### config.mk
export PLATFORM = ihp-sg13g2
export DESIGN_NAME = pwl_mixer_dac
export DESIGN_NICKNAME = d
export VERILOG_FILES = /design/src/rtl/pwl_synth_pkg.sv /design/src/rtl/pwl_sigma_delta.sv /design/src/rtl/pwl_mixer_dac.sv
export SDC_FILE = /design/constraint.sdc
export NUM_CORES = 1
export LEC_CHECK = 0
export CORE_MARGIN = 17
export CORE_UTILIZATION = 45
export CTS_BUF_LIST = sg13g2_buf_2
export DETAILED_ROUTE_END_ITERATION = 12
export DONT_BUFFER_PORTS = 1
export GPL_TIMING_DRIVEN = 0
export PLACE_DENSITY = 0.59
export SETUP_SLACK_MARGIN = 0.4
export SYNTH_ARGS = -nofsm -noshare
export SYNTH_HDL_FRONTEND = slang
export SYNTH_SLANG_ARGS = --single-unit
export TNS_END_PERCENT = 20
### constraint.sdc
create_clock -name clk -period 4.69 [get_ports clk]
set_input_delay 0.938 -clock clk [delete_from_list [all_inputs] [get_ports clk]]
set_output_delay 0.938 -clock clk [all_outputs]
set_load 0.01 [all_outputs]
### src/rtl/pwl_synth_pkg.sv
// Shared definitions for the PWL synth mixer/DAC stage: sequencer states and default widths.
package pwl_synth_pkg;

    localparam int unsigned OSC_BITS = 10;
    localparam int unsigned AMP_BITS = 6;
    localparam int unsigned OUT_BITS = 12;

    typedef enum logic [1:0] {
        StIdle,
        StAccum,
        StLoad
    } state_e;

endpackage

### src/rtl/pwl_sigma_delta.sv
// First-order sigma-delta modulator: turns a signed sample into a 1-bit PDM stream.
module pwl_sigma_delta #(
    parameter int unsigned OUT_BITS = 12
) (
    input  logic                clk,
    input  logic                reset,
    input  logic [OUT_BITS-1:0] sample,
    output logic                pdm
);

    logic [OUT_BITS-1:0] u;
    logic [OUT_BITS-1:0] sd_q, sd_d;
    logic                carry;
    logic                pdm_q;

    always_comb begin
        // Flipping the sign bit converts two's complement to offset binary.
        u = {~sample[OUT_BITS-1], sample[OUT_BITS-2:0]};
        {carry, sd_d} = {1'b0, sd_q} + {1'b0, u};
    end

    always_ff @(posedge clk or posedge reset) begin
        if (reset) begin
            sd_q  <= '0;
            pdm_q <= 1'b0;
        end else begin
            sd_q  <= sd_d;
            pdm_q <= carry;
        end
    end

    assign pdm = pdm_q;

endmodule

### src/rtl/pwl_mixer_dac.sv
// Per-frame multiply-accumulate of all channels into one saturated mix sample,
// held and fed to a sigma-delta PDM output.
module pwl_mixer_dac #(
    parameter int unsigned NUM_CH   = 4,
    parameter int unsigned OSC_BITS = pwl_synth_pkg::OSC_BITS,
    parameter int unsigned AMP_BITS = pwl_synth_pkg::AMP_BITS,
    parameter int unsigned OUT_BITS = pwl_synth_pkg::OUT_BITS,
    parameter int unsigned SHIFT    = 6,
    parameter int unsigned PERIOD   = 64
) (
    input  logic                      clk,
    input  logic                      reset,
    input  logic                      enable,
    output logic [$clog2(NUM_CH)-1:0] ch_sel,
    input  logic [OSC_BITS-1:0]       osc_in,
    input  logic [AMP_BITS-1:0]       amp_in,
    output logic                      busy,
    output logic [OUT_BITS-1:0]       sample_out,
    output logic                      sample_strobe,
    output logic                      pdm_out
);

    import pwl_synth_pkg::*;

    localparam int unsigned CH_W   = $clog2(NUM_CH);
    localparam int unsigned PROD_W = OSC_BITS + AMP_BITS;
    localparam int unsigned ACC_W  = PROD_W + CH_W;
    localparam int unsigned CNT_W  = $clog2(PERIOD);

    localparam logic signed [ACC_W-1:0] SAT_HI = ACC_W'((1 << (OUT_BITS - 1)) - 1);
    localparam logic signed [ACC_W-1:0] SAT_LO = ~SAT_HI;

    state_e                    state_q, state_d;
    logic [CNT_W-1:0]          cnt_q, cnt_d;
    logic [CH_W-1:0]           ch_q, ch_d;
    logic signed [ACC_W-1:0]   acc_q, acc_d;
    logic [OUT_BITS-1:0]       sample_q, mix_sat;
    logic                      load_en;

    logic signed [PROD_W-1:0]  osc_ext, amp_ext, prod;
    logic signed [ACC_W-1:0]   acc_sum, acc_shr;

    // Datapath: product, running sum, scaled and clamped mix.
    always_comb begin
        osc_ext = {{AMP_BITS{osc_in[OSC_BITS-1]}}, osc_in};
        amp_ext = {{OSC_BITS{1'b0}}, amp_in};
        prod    = osc_ext * amp_ext;
        acc_sum = acc_q + {{CH_W{prod[PROD_W-1]}}, prod};
        acc_shr = acc_sum >>> SHIFT;
        if (acc_shr > SAT_HI) begin
            mix_sat = {1'b0, {(OUT_BITS - 1){1'b1}}};
        end else if (acc_shr < SAT_LO) begin
            mix_sat = {1'b1, {(OUT_BITS - 1){1'b0}}};
        end else begin
            mix_sat = acc_shr[OUT_BITS-1:0];
        end
    end

    always_comb begin
        state_d = state_q;
        ch_d    = ch_q;
        acc_d   = acc_q;
        load_en = 1'b0;
        cnt_d   = '0;
        if (enable) begin
            cnt_d = (cnt_q == CNT_W'(PERIOD - 1)) ? '0 : cnt_q + 1'b1;
        end
        case (state_q)
            StIdle: begin
                if (enable && cnt_q == '0) begin
                    state_d = StAccum;
                    acc_d   = '0;
                    ch_d    = '0;
                end
            end
            StAccum: begin
                acc_d = acc_sum;
                if (ch_q == CH_W'(NUM_CH - 1)) begin
                    // Saturated result is captured here so it is visible during LOAD.
                    state_d = StLoad;
                    ch_d    = '0;
                    load_en = 1'b1;
                end else begin
                    ch_d = ch_q + 1'b1;
                end
            end
            StLoad:  state_d = StIdle;
            default: state_d = StIdle;
        endcase
    end

    always_ff @(posedge clk or posedge reset) begin
        if (reset) begin
            state_q  <= StIdle;
            cnt_q    <= '0;
            ch_q     <= '0;
            acc_q    <= '0;
            sample_q <= '0;
        end else begin
            state_q <= state_d;
            cnt_q   <= cnt_d;
            ch_q    <= ch_d;
            acc_q   <= acc_d;
            if (load_en) begin
                sample_q <= mix_sat;
            end
        end
    end

    assign ch_sel        = ch_q;
    assign busy          = (state_q == StAccum);
    assign sample_strobe = (state_q == StLoad);
    assign sample_out    = sample_q;

    pwl_sigma_delta #(
        .OUT_BITS(OUT_BITS)
    ) u_sigma_delta (
        .clk   (clk),
        .reset (reset),
        .sample(sample_q),
        .pdm   (pdm_out)
    );

endmodule
### ihp-sg13g2_excerpts/config.mk
# Excerpt of ihp-sg13g2/config.mk
# The design's config.mk overrides what is set with ?=.
export DONT_USE_CELLS += \
sg13g2_lgcp_1 \
sg13g2_sighold \
sg13g2_slgcp_1 \
sg13g2_dfrbp_2
export IO_PLACER_V ?= Metal2
export IO_PLACER_H ?= Metal3
export MIN_ROUTING_LAYER    ?= Metal2
export MAX_ROUTING_LAYER    ?= Metal5
### ihp-sg13g2_excerpts/tech.lef
# Excerpt of ihp-sg13g2/lef/sg13g2_tech.lef
LAYER Metal2
  TYPE ROUTING ;
  DIRECTION VERTICAL ;
  PITCH 0.48 ;
  WIDTH 0.20 ;
END Metal2
LAYER Metal3
  TYPE ROUTING ;
  DIRECTION HORIZONTAL ;
  PITCH 0.42 ;
  WIDTH 0.20 ;
END Metal3
LAYER Metal4
  TYPE ROUTING ;
  DIRECTION VERTICAL ;
  PITCH 0.48 ;
  WIDTH 0.20 ;
END Metal4
LAYER Metal5
  TYPE ROUTING ;
  DIRECTION HORIZONTAL ;
  PITCH 0.42 ;
  WIDTH 0.20 ;
END Metal5
# Excerpt of ihp-sg13g2/lef/sg13g2_stdcell.lef
SITE CoreSite
  CLASS CORE ;
  SIZE 0.48 BY 3.78 ;
END CoreSite
### ihp-sg13g2_excerpts/setRC.tcl
# Excerpt of ihp-sg13g2/setRC.tcl
# kohm/um and pF/um, for estimates until the routed wires are extracted.
set_layer_rc -layer Metal2 -resistance 2.53519E-03 -capacitance 1.69121E-04
set_layer_rc -layer Metal3 -resistance 1.54329E-03 -capacitance 1.82832E-04
set_layer_rc -layer Metal4 -resistance 6.31424E-04 -capacitance 1.66454E-04
set_layer_rc -layer Metal5 -resistance 6.84051E-04 -capacitance 8.57431E-05
set_wire_rc -signal -resistance 2.07259E-03 -capacitance 1.73072E-04
set_wire_rc -clock -resistance 2.48603E-03 -capacitance 1.44812E-04
### ihp-sg13g2_excerpts/cells.lib
/* Excerpt of the cell library that the flow read, with its values unchanged. It holds, for a
   selection of cell families, the type with the most total area after synthesis of the first run.
   Some cells of the worst setup path after synthesis of the first run are included. Delay tables
   are given for some arcs of that path. Further tables are examples, with their first few index
   points only. Other cells, attributes and tables are omitted. */
/* ihp-sg13g2/lib/sg13g2_stdcell_typ_1p20V_25C.lib */
library (sg13g2_stdcell_typ_1p20V_25C) {
  delay_model : table_lookup;
  capacitive_load_unit (1,pf);
  leakage_power_unit : "1pW";
  time_unit : "1ns";
  voltage_unit : "1V";
  nom_temperature : 25;
  nom_voltage : 1.2;
  operating_conditions (sg13g2_stdcell_typ_1p20V_25C) {
    process : 1;
    temperature : 25;
    voltage : 1.2;
  }
  power_lut_template (POWER_7x7ds1) {
    variable_1 : input_transition_time;
    variable_2 : total_output_net_capacitance;
  }
  lu_table_template (TIMING_DELAY_7x7ds1) {
    variable_1 : input_net_transition;
    variable_2 : total_output_net_capacitance;
  }
  power_lut_template (passive_POWER_7x1ds1) {
    variable_1 : input_transition_time;
  }
  cell (sg13g2_buf_8) {
    area : 23.5872;
    pin (X) {
      direction : "output";
      function : "A";
      timing () {
        related_pin : "A";
        timing_sense : positive_unate;
        timing_type : combinational;
        cell_rise (TIMING_DELAY_7x7ds1) {
          index_1 ("0.0186, 0.0966, 0.174, 0.3294, 0.6408, 1.263, 2.5074");
          index_2 ("0.001, 0.1872, 0.312, 0.5184, 0.864, 1.44, 2.4");
          values ( \
            "0.0558704, 0.128711, 0.172578, 0.244419, 0.365035, 0.565099, 0.898737", \
            "0.0936785, 0.167695, 0.211413, 0.283443, 0.403843, 0.604508, 0.938082", \
            "0.118276, 0.194256, 0.23788, 0.309986, 0.430223, 0.630608, 0.964049", \
            "0.153844, 0.234287, 0.277558, 0.348997, 0.468887, 0.668695, 1.00243", \
            "0.202884, 0.292883, 0.335451, 0.406911, 0.526009, 0.725633, 1.05896", \
            "0.269509, 0.377137, 0.419155, 0.489546, 0.608051, 0.806617, 1.13888", \
            "0.359444, 0.487487, 0.536873, 0.606497, 0.725066, 0.923544, 1.25452" \
          );
        }
      }
    }
    pin (A) {
      direction : "input";
      capacitance : 0.00856578;
    }
  }
  cell (sg13g2_dfrbpq_1) {
    area : 48.9888;
    cell_leakage_power : 510.516;
    pin (Q) {
      direction : "output";
      function : "IQ";
    }
    pin (CLK) {
      direction : "input";
      capacitance : 0.00276968;
      internal_power () {
        rise_power (passive_POWER_7x1ds1) {
          index_1 ("0.0186, 0.0966");
          values ( \
            "0.0110468, 0.0106605" \
          );
        }
      }
    }
    pin (D) {
      direction : "input";
      capacitance : 0.00141962;
    }
    pin (RESET_B) {
      direction : "input";
      capacitance : 0.00508666;
    }
    ff (IQ,IQN) {
      clear : "RESET_B'";
      clocked_on : "CLK";
      next_state : "D";
    }
  }
  cell (sg13g2_nand2_1) {
    area : 7.2576;
    cell_leakage_power : 81.2456;
    pin (Y) {
      direction : "output";
      function : "!(A*B)";
    }
    pin (A) {
      direction : "input";
      capacitance : 0.00288593;
    }
    pin (B) {
      direction : "input";
      capacitance : 0.00297812;
    }
  }
  cell (sg13g2_nor2_2) {
    area : 10.8864;
    pin (Y) {
      direction : "output";
      function : "!(A+B)";
      timing () {
        related_pin : "B";
        timing_sense : negative_unate;
        timing_type : combinational;
        cell_rise (TIMING_DELAY_7x7ds1) {
          index_1 ("0.0186, 0.0966, 0.174, 0.3294, 0.6408, 1.263, 2.5074");
          index_2 ("0.001, 0.0234, 0.039, 0.0648, 0.108, 0.18, 0.3");
          values ( \
            "0.0310609, 0.0993172, 0.144975, 0.219761, 0.344584, 0.552478, 0.899323", \
            "0.0515849, 0.133242, 0.179925, 0.255235, 0.380412, 0.588677, 0.935714", \
            "0.062146, 0.161613, 0.212425, 0.289809, 0.415365, 0.623506, 0.970105", \
            "0.0767924, 0.204997, 0.266687, 0.354271, 0.486423, 0.696637, 1.04305", \
            "0.0960221, 0.26652, 0.346924, 0.456857, 0.612191, 0.839146, 1.19266", \
            "0.121341, 0.34647, 0.454533, 0.599503, 0.797765, 1.07213, 1.46405", \
            "0.153764, 0.45101, 0.594452, 0.790402, 1.05603, 1.41106, 1.90204" \
          );
        }
      }
    }
    pin (A) {
      direction : "input";
      capacitance : 0.00580332;
    }
    pin (B) {
      direction : "input";
      capacitance : 0.00560432;
    }
  }
  cell (sg13g2_xnor2_1) {
    area : 14.5152;
    cell_leakage_power : 194.767;
    pin (Y) {
      direction : "output";
      function : "!(A^B)";
      internal_power () {
        related_pin : "B";
        rise_power (POWER_7x7ds1) {
          index_1 ("0.0186, 0.0966");
          index_2 ("0.001, 0.0234, 0.039");
          values ( \
            "0.00795466, 0.0079216, 0.00774113", \
            "0.00761747, 0.00777512, 0.00773681" \
          );
        }
      }
    }
    pin (A) {
      direction : "input";
      capacitance : 0.00562179;
    }
    pin (B) {
      direction : "input";
      capacitance : 0.00508831;
    }
  }
}
======== Cells and area after synthesis of the first run, for the excerpt's cell types ========
cells by type
  library cell      number  total area (µm²)
  dfrbpq_1          53      2596.4
  xnor2_1           88      1277.3
  nand2_1           114     827.4
  buf_8             2       47.2
  nor2_2            2       21.8
  other types (30)  639     6309.4
  all cells         898     11079.5

======== Worst setup path after synthesis of the first run, arc by arc ========
OpenSTA, ideal clock, no wires.
start of the path
  kind .................................... input to register
  arrival at the input port ............... 0.9380 ns
arc by arc
  library cell  pins     edges         input slew (ns)  load (pF)  arc delay (ns)  output arrival (ns)
  buf_8         A -> X   rise -> rise  0.0000           0.0259     0.0565          0.9945
  and2_2        B -> X   rise -> rise  0.0255           0.0087     0.1025          1.0970
  buf_8         A -> X   rise -> rise  0.0368           0.0139     0.0698          1.1668
  xnor2_1       A -> Y   rise -> rise  0.0214           0.0103     0.1104          1.2772
  xor2_1        B -> X   rise -> rise  0.1188           0.0176     0.2090          1.4862
  nor2_2        B -> Y   rise -> fall  0.1731           0.0058     0.0622          1.5484
  a221oi_1      B2 -> Y  fall -> rise  0.0435           0.0113     0.2086          1.7571
  xor2_1        B -> X   rise -> rise  0.2091           0.0051     0.1586          1.9157
  xnor2_1       B -> Y   rise -> rise  0.0801           0.0232     0.2073          2.1229
  xnor2_1       A -> Y   rise -> rise  0.2199           0.0108     0.1736          2.2966
  mux2_1        S -> X   rise -> fall  0.1363           0.0081     0.2037          2.5002
  or4_1         C -> X   fall -> fall  0.0496           0.0058     0.1952          2.6954
  a221oi_1      A1 -> Y  fall -> rise  0.0512           0.0083     0.1846          2.8800
  a21o_1        A1 -> X  rise -> rise  0.1733           0.0031     0.1487          3.0287
  nand4_1       C -> Y   rise -> fall  0.0330           0.0118     0.1697          3.1984
  o21ai_1       B1 -> Y  fall -> rise  0.1661           0.0088     0.1025          3.3009
  nand4_1       A -> Y   rise -> fall  0.1261           0.0086     0.1556          3.4565
  nand3_1       C -> Y   fall -> rise  0.1429           0.0091     0.1042          3.5607
  a221oi_1      A2 -> Y  rise -> fall  0.0786           0.0055     0.1013          3.6620
  nor2_2        B -> Y   fall -> rise  0.0872           0.0153     0.1002          3.7622
  mux2_1        S -> X   rise -> fall  0.0894           0.0102     0.1961          3.9583
  xor2_1        B -> X   fall -> fall  0.0562           0.0032     0.1020          4.0603
  o21ai_1       A2 -> Y  fall -> rise  0.0472           0.0014     0.0722          4.1324
end of the path
  data arrival time ....................... 4.1324 ns
  required time ........................... 4.5619 ns
  path slack .............................. 0.4294 ns

==> results of run 1 <==
-- per-stage QoR --
step                      TNS [ns]  hold WS (ns)  power [mW]  area (sq um)
after floorplan                  0         0.259        2.32         11100
after global placement      -0.215         0.274        2.56         11100
after detailed placement     -2.75         0.284        2.65         11400
after CTS                        0         0.307        2.91         12100
after global routing       -0.0951         0.320        3.25         12900
final                            0         0.303        3.00         12900
-- power breakdown --
| part | internal [mW] | total (mW) | switching (mW) |
|---|---|---|---|
| Sequential | 0.925 | 1.05 | 0.124 |
| Clock | 0.0403 | 0.137 | 0.0961 |
| Combinational | 0.852 | 1.82 | 0.963 |
-- kinds of logic (layout without fill, tap and decap cells) --
| kind of cell | after synthesis | after routing | synth area share, % |
|---|---|---|---|
| AOI/OAI and AO/OA | 234 | 234 | 21.8 |
| muxes | 12 | 12 | 1.97 |
| DFF | 53 | 53 | 23.4 |
| buffers and inverters | 99 | 256 | 6.47 |
| and+or+nand+nor | 365 | 365 | 28.7 |
| xor gates and xnor gates | 135 | 135 | 17.7 |
-- sequential cells by signal (all words and copies together) (netlist names) --
signal,cells
u_sigma_delta.sd_q,12
u_sigma_delta.pdm,1
cnt_q,6
state_q,2
sample_out,12
acc_q,18
ch_sel,2
-- per-layer routing --
metal / track usage (%) / routed length, um / up-vias / part of all wire (%)
Metal5: 0 / 10 / - / 0.041
Metal4: 0.391 / 1620 / 8 / 6.6
Metal3: 12.8 / 9970 / 301 / 40
Metal2: 22.5 / 13100 / 3065 / 53
Metal1: - / - / 3418 / -
-- final timing paths --
kind / depth (start not counted) / to / slack (ns)
setup / recovery: 48 / acc_q[4] / 0.11
hold / removal: 1 / u_sigma_delta.sd_q[0] / 0.30
setup reg to reg: 24 / acc_q[16] / 1.24
hold reg to reg: 1 / u_sigma_delta.sd_q[0] / 0.30
max in group asynchronous: 4 / ch_sel[1] / 3.18
min in group asynchronous: 3 / u_sigma_delta.sd_q[0] / 1.13
-- cell usage in the layout, fill, tap and decap left out, types with 15 or more instances in the layout --
master / instances
xnor2_1: 88
a21o_1: 45
a22oi_1: 28
or2_1: 16
nand3_1: 26
nand2_1: 108
buf_8: 15
o21ai_1: 87
and2_1: 16
nand2b_1: 20
xor2_1: 47
inv_1: 42
buf_2: 46
nor3_1: 27
a21oi_1: 57
nor2_1: 68
buf_1: 140
dfrbpq_1: 53
-- what timing repair did --
item,4_1_cts,5_1_grt
hold buffers,0,0
endpoints found under the setup margin,10,11
pin swaps,23,33
setup buffers,65,37
gates resized for setup,29,82
-- area by class of cell --
class | instances | area [sq um] | area share (%)
Multi-Input combinational cell | 746 | 7860 | 60.7
Clock buffer | 9 | 81.6 | 0.631
Inverter | 39 | 212 | 1.64
Buffer | 60 | 744 | 5.75
Sequential cell | 53 | 2600 | 20.1
Clock inverter | 3 | 16.3 | 0.126
Timing Repair Buffer | 145 | 1430 | 11.0
-- worst max-delay path, delay by kind of cell --
family / cells / cell delay, ns
buf+inv: 39 / 2.87
compound gates: 4 / 0.37
xor+xnor: 2 / 0.29
simple gates: 3 / 0.29
==> flow_summary.toml, run 1 <==
[yosys]
synth_most_common_cell = "nand2_1"
yosysTopAreaCell = "dfrbpq_1"
netlist_instances = 898
synth.avg_cell_area_sq_um = 12.3
ys_warn_count = 1
yosys.area.top_type_share_pct = 23.4
ys_seq_area_share_pct = 23.4
syn-num-nets = 917
ys_top_cells_by_count = "nand2_1, xnor2_1, o21ai_1"
yosys_most_used_dff = "dfrbpq_1"
synthTopCellsByArea = "dfrbpq_1, xnor2_1, nand2_1"
ys_ff_latch = 53
yosysUniqueCellTypes = 35
syn-cell-area_sq_um = 11100

[floorplan]
dieHeight_um = 191
core_area_sq_um = 24300
fp.dieW_um = 191
ioPinCount = 36
tap_cells = 0
start_util_pct = 45.7
fp-row-count = 41
die-area_sq_um = 36500

[setup_path]
r2r-start = "acc_q[0]"
crit_type = "in -> reg"
critPathRequiredTime_ns = 4.85
crit_slowest_cell = "xnor2_1"
critical_path_arrival_ns = 4.74
critPathLaunch = "amp_in[2]"
cp-end-kind = "register"
path_common_cell = "buf_1"
crit_fanout = 8
cpPeakStageDelay_ns = 0.19
crit_path_start_kind = "input pin"

[route]
antenna_left = 0
drc_errors = 0
wl_per_cell_um = 23.4
vias = 6792
drt_first_pass_iters = 5
drt_iter0_markers = 384
wl_um = 24700
viasPerCell = 6.44

[timing]
period_needed_ns = 4.58
drv_slew = 0
final.setup.worst_slack_ns = 0.107
slew_headroom_pct = 88.0
fin_crit_sh_pct = 97.7
fanout_violations = 0
rsz0062_at_grt = "true"
tightest_slew_ns = 0.302
clock-skew-final_ns = 0.0118
max_freq_ghz = 0.218
final-hold-violation-count = 0
finalSetupViolCount = 0

[placed_design]
dp_slack_ns = -0.412
portBuffers = 0
place_hpwl_um = 18400
gp_congestion = 0.500
dp.cells = 941

[power_and_ir_drop]
powerDensity_nw_per_um2 = 232
vdd_drop_max_v = 0.0119
leakagePower_nw = 775

[run_status]
outcome = "complete, no violations"

[global_routing]
antenna_found_initial = 0
grt_pass1_vias = 6388
overflow = 0
grt_max_degree = 9
grt_pass1_wl_um = 38300
grt_usage_pct = 8.63

[job]
drv_cap = 0

[hold_path]
min_from = "u_sigma_delta.sd_q[0]"
worstHoldPathType = "reg -> reg"

[clocking]
cts_buffers = 9
clock_sinks = 53
clockBufferDepth = 2
clock_latency_ns = 0.27
cts.clk_slew.worst_paths_ns = 0.08
h-tree-depth = 3
cts-root-buf = "buf_2"
cts_tree = "built"

[layout]
antenna_cells = 0
nNetsFinal = 1073
drive_gt1_share_pct = 9.95
syn_to_final_growth_pct = 16.8
fin_cells = 1055
fin_util_pct = 53.4
fillers = 1441
No activity file was read; power rests on OpenSTA's default activity.
==> inputs of run 2 (changes only) <==
--- a/config.mk
+++ b/config.mk
@@ -5,13 +5,13 @@
 export SDC_FILE = /design/constraint.sdc
 export NUM_CORES = 1
 export LEC_CHECK = 0
+export BUFFER_PORTS_ARGS = -buffer_cell sg13g2_buf_4
 export CORE_MARGIN = 17
 export CORE_UTILIZATION = 45
 export CTS_BUF_LIST = sg13g2_buf_2
 export DETAILED_ROUTE_END_ITERATION = 12
-export DONT_BUFFER_PORTS = 1
 export GPL_TIMING_DRIVEN = 0
-export PLACE_DENSITY = 0.59
+export PLACE_DENSITY_LB_ADDON = 0.3
 export SETUP_SLACK_MARGIN = 0.4
 export SYNTH_ARGS = -nofsm -noshare
 export SYNTH_HDL_FRONTEND = slang
==> flow_summary.toml, run 2 (same netlist as run 1, synthesis figures left out) <==
[run_status]
outcome = "complete, but fails checks"
violations = "setup timing"

[floorplan]
tap_cells = 0
fp-row-count = 41
die-area_sq_um = 36500
core_area_sq_um = 24300
dieHeight_um = 191
start_util_pct = 45.7
fp.dieW_um = 191
ioPinCount = 36

[timing]
slew_headroom_pct = 87.6
worst_hold_slack_ns = 0.296
fin_crit_sh_pct = 100
final.setup.worst_slack_ns = -0.0169
rsz0062_at_grt = "true"
fanout_violations = 0
max_freq_ghz = 0.212
finalSetupViolCount = 1
drv_slew = 0
tightest_slew_ns = 0.310
clock-skew-final_ns = 0.0147
period_needed_ns = 4.71
final-hold-violation-count = 0

[clocking]
h-tree-depth = 3
ctsHoldBuffers = 0
cts.clk_slew.worst_paths_ns = 0.09
cts_buffers = 9
clock_sinks = 53
clock_latency_ns = 0.28
cts_tree = "built"
cts-root-buf = "buf_2"
clockBufferDepth = 2

[setup_path]
r2r-end = "sample_out[0]"
reg2regPathDepth = 40
critPathLaunch = "amp_in[2]"
critPathRequiredTime_ns = 4.86
crit_fanout = 5
path_common_cell = "buf_1"
r2r-start = "acc_q[0]"
reg2reg_slack_ns = 0.97
cpPeakStageDelay_ns = 0.21
crit_slowest_cell = "xnor2_1"
cp-end-kind = "register"
crit_path_start_kind = "input pin"
crit_type = "in -> reg"
critical_path_arrival_ns = 4.88

[route]
antenna_left = 0
drc_errors = 0
vias = 7069
route.metal3.wl_um = 10300
wl_metal4_um = 2160
drt-metal2-wl_um = 13100
wl_um = 25600
wl_per_cell_um = 23.1
viasPerCell = 6.37
drt_first_pass_iters = 5
drt_iter0_markers = 468

[layout]
multiInputGateArea_sq_um = 7900
largest_reg_flops = 18
fillers = 1404
regMostFlops = "acc_q"
drive_gt1_share_pct = 12.7
final_common_cell = "buf_1"
antenna_cells = 0
layout_common_cells = "buf_1, nand2_1, xnor2_1, o21ai_1, nor2_1"
syn_to_final_growth_pct = 22.9
nNetsFinal = 1128
ff_latch_area_sq_um = 2600

[power_and_ir_drop]
leakagePower_nw = 743
vdd_drop_max_v = 0.00507
powerDensity_nw_per_um2 = 238

[hold_path]
worstHoldPathType = "reg -> reg"
min_from = "u_sigma_delta.sd_q[0]"
min_to = "u_sigma_delta.sd_q[0]"
whs_path_depth = 1

[global_routing]
grt_pass1_wl_um = 39200
grt_max_degree = 9
grt_pass1_vias = 6479
overflow = 0
antenna_found_initial = 0
grt_usage_pct = 8.80

[job]
drv_cap = 0

[placed_design]
place_hpwl_um = 17500
gp_congestion = 0.479
portBuffers = 25
dp_slack_ns = -0.406
## run 2: timing repair
action | 4_1_cts | 5_1_grt
pin swaps | 35 | 50
setup buffers | 99 | 33
setup endpoints to repair | 10 | 15
gates resized for setup | 27 | 99
gates cloned | 0 | 0
## run 2: worst max-delay path by stage
stage,end,slack (ns),cells after the start
after global placement,sample_out[11],-0.19,22
after detailed placement,sample_out[11],-0.41,23
after global routing,acc_q[4],-0.13,46
after floorplan,sample_out[11],0.43,23
after CTS,acc_q[15],0.39,26
final,acc_q[4],-0.02,46
## run 2: cell type report
class | instances | area share, %
Sequential cell | 53 | 19.1
Multi-Input combinational cell | 746 | 58.0
Clock buffer | 9 | 0.599
Inverter | 39 | 1.56
Buffer | 60 | 4.93
Timing Repair Buffer | 200 | 15.7
Clock inverter | 3 | 0.120
## run 2: worst max-delay path, delay by kind of cell
family | cells | cell delay (ns)
AOI/OAI and AO/OA | 3 | 0.42
xor gates and xnor gates | 5 | 0.81
buffers and inverters | 37 | 2.57
and+or+nand+nor | 1 | 0.13
## run 2: power by group
group / switching [mW] / internal, mW
Sequential: 0.111 / 0.925
Combinational: 1.06 / 1.01
Clock: 0.0962 / 0.0402
Total: 1.26 / 1.98
## run 2: metrics by stage
step	std cells	total power, mW	instance area [sq um]	utilization [%]	setup TNS [ns]
final	1110	3.24	13600	56.2	-0.0169
after global routing	1110	3.49	13600	56.2	-0.357
after CTS	1077	3.02	12700	52.3	0
after detailed placement	966	2.72	11800	48.5	-2.73
after global placement	923	2.65	11400	47.2	-1.01
after floorplan	898	2.32	11100	-	0
## run 2: layer usage
| metal | vias up | share of wire, % | track usage (%) |
|---|---|---|---|
| Metal5 | - | 0.039 | 0 |
| Metal3 | 337 | 40 | 12.8 |
| Metal2 | 3209 | 51 | 23.0 |
| Metal4 | 2 | 8.4 | 0.685 |
| Metal1 | 3521 | - | - |
==> inputs of run 3 (changes only) <==
--- a/config.mk
+++ b/config.mk
@@ -12,6 +12,7 @@
 export DETAILED_ROUTE_END_ITERATION = 12
 export GPL_TIMING_DRIVEN = 0
 export PLACE_DENSITY_LB_ADDON = 0.3
+export RECOVER_POWER = 25
 export SETUP_SLACK_MARGIN = 0.4
 export SYNTH_ARGS = -nofsm -noshare
 export SYNTH_HDL_FRONTEND = slang
==> flow_summary.toml, run 3 (same netlist as run 1, synthesis figures left out) <==
[timing]
tightest_slew_ns = 0.311
finalSetupTns_ns = -0.0170
worst_hold_slack_ns = 0.296
rsz0062_at_grt = "true"
clock-skew-final_ns = 0.0147
finalSetupViolCount = 1
period_needed_ns = 4.71
fanout_violations = 0
final-hold-violation-count = 0
slew_headroom_pct = 87.6
final.setup.worst_slack_ns = -0.0170
max_freq_ghz = 0.212
drv_slew = 0
fin_crit_sh_pct = 100

[global_routing]
use_metal4_pct = 0.685
grt_pass1_vias = 6479
overflow = 0
metal3_usage_pct = 12.8
grt_usage_pct = 8.80
grt_most_used_layer = "Metal2"
grt_max_degree = 9
antenna_found_initial = 0
grt_pass1_wl_um = 39200
metal2_usage_pct = 23.0

[setup_path]
critical_path_arrival_ns = 4.88
critPathRequiredTime_ns = 4.86
crit_slowest_cell = "xnor2_1"
crit_path_start_kind = "input pin"
reg2regPathDepth = 40
crit_fanout = 5
cpPeakStageDelay_ns = 0.21
cp-end-kind = "register"
path_common_cell = "buf_1"
crit_type = "in -> reg"

[route]
route.metal3.wl_um = 10300
wl_metal4_um = 2160
wl_um = 25600
drc_errors = 0
drt-metal2-wl_um = 13100
antenna_left = 0
wl_per_cell_um = 23.1
vias = 7075
drt_first_pass_iters = 5
viasPerCell = 6.37
drt_iter0_markers = 464

[clocking]
cts-root-buf = "buf_2"
ctsHoldBuffers = 0
clock_latency_ns = 0.28
clock_sinks = 53
clockBufferDepth = 2
cts_tree = "built"
cts_buffers = 9
h-tree-depth = 3
cts.clk_slew.worst_paths_ns = 0.09

[placed_design]
gp_congestion = 0.479
place_hpwl_um = 17500
portBuffers = 25
placed_area_sq_um = 11800

[power_and_ir_drop]
leakagePower_nw = 743
vdd_drop_max_v = 0.00507
powerDensity_nw_per_um2 = 238
p_total_mw = 3.24

[run_status]
outcome = "complete, but fails checks"
violations = "setup timing"

[layout]
final_common_cell = "buf_1"
regMostFlops = "acc_q"
layout_common_cells = "buf_1, nand2_1, xnor2_1, o21ai_1, nor2_1"
largest_reg_flops = 18
antenna_cells = 0
final_area_sq_um = 13600
syn_to_final_growth_pct = 22.9
drive_gt1_share_pct = 12.5
nNetsFinal = 1128

[floorplan]
start_util_pct = 45.7
ioPinCount = 36
fp-row-count = 41
core_area_sq_um = 24300
dieHeight_um = 191
fp.dieW_um = 191
die-area_sq_um = 36500
tap_cells = 0

[hold_path]
whs_path_depth = 1
worstHoldPathType = "reg -> reg"

[job]
drv_cap = 0
## run 3: cell types whose count changed in the layout (fill, tap and decap cells not counted)
cell           delta
buf_4             -2
dlygate4sd2_1     +2
## run 3: worst paths after layout
| path | from | end | slack (ns) |
|---|---|---|---|
| min reg2reg | u_sigma_delta.sd_q[0] | u_sigma_delta.sd_q[0] | 0.30 |
| max | amp_in[2] | acc_q[4] | -0.02 |
| min in group asynchronous | reset | u_sigma_delta.sd_q[2] | 1.19 |
| max reg2reg | acc_q[0] | sample_out[0] | 0.97 |
| min | u_sigma_delta.sd_q[0] | u_sigma_delta.sd_q[0] | 0.30 |
| max in group asynchronous | reset | sample_out[11] | 2.96 |
## run 3: through the flow
| stage | std cells | setup slack (ns) | util [%] |
|---|---|---|---|
| after global placement | 923 | -0.187 | 47.2 |
| after floorplan | 898 | 0.429 | - |
| final | 1110 | -0.0170 | 56.2 |
| after CTS | 1077 | 0.390 | 52.3 |
| after global routing | 1110 | -0.133 | 56.2 |
| after detailed placement | 966 | -0.406 | 48.5 |
## run 3: area by class of cell
cell class	instances	area, sq um
plain buffers	60	671
clock buffers	9	81.6
clock inverters	3	16.3
fillers	1404	10600
inverters	39	212
multi-input cells	746	7900
flip-flops and latches	53	2600
repair buffers	200	2140
## run 3: critical path, delay by kind of cell
kind	cells	cell delay [ns]
AO/OA/AOI/OAI	3	0.42
XOR/XNOR	5	0.81
buffers and inverters	37	2.57
AND/OR/NAND/NOR	1	0.13
## run 3: per-layer routing
layer	vias up	share of wire [%]
Metal1	3521	-
Metal2	3209	51
Metal3	343	40
Metal4	2	8.4
Metal5	-	0.039
## run 3: repair_timing
item                       in CTS  in global routing
setup buffers                  99                 33
pin swaps                      35                 50
setup endpoints to repair      10                 15
gates resized for setup        27                 99
## run 3: report_power, final
part	switching (mW)	internal, mW
clock	0.0962	0.0402
combinational	1.06	1.01
sequential	0.111	0.925
total	1.26	1.98
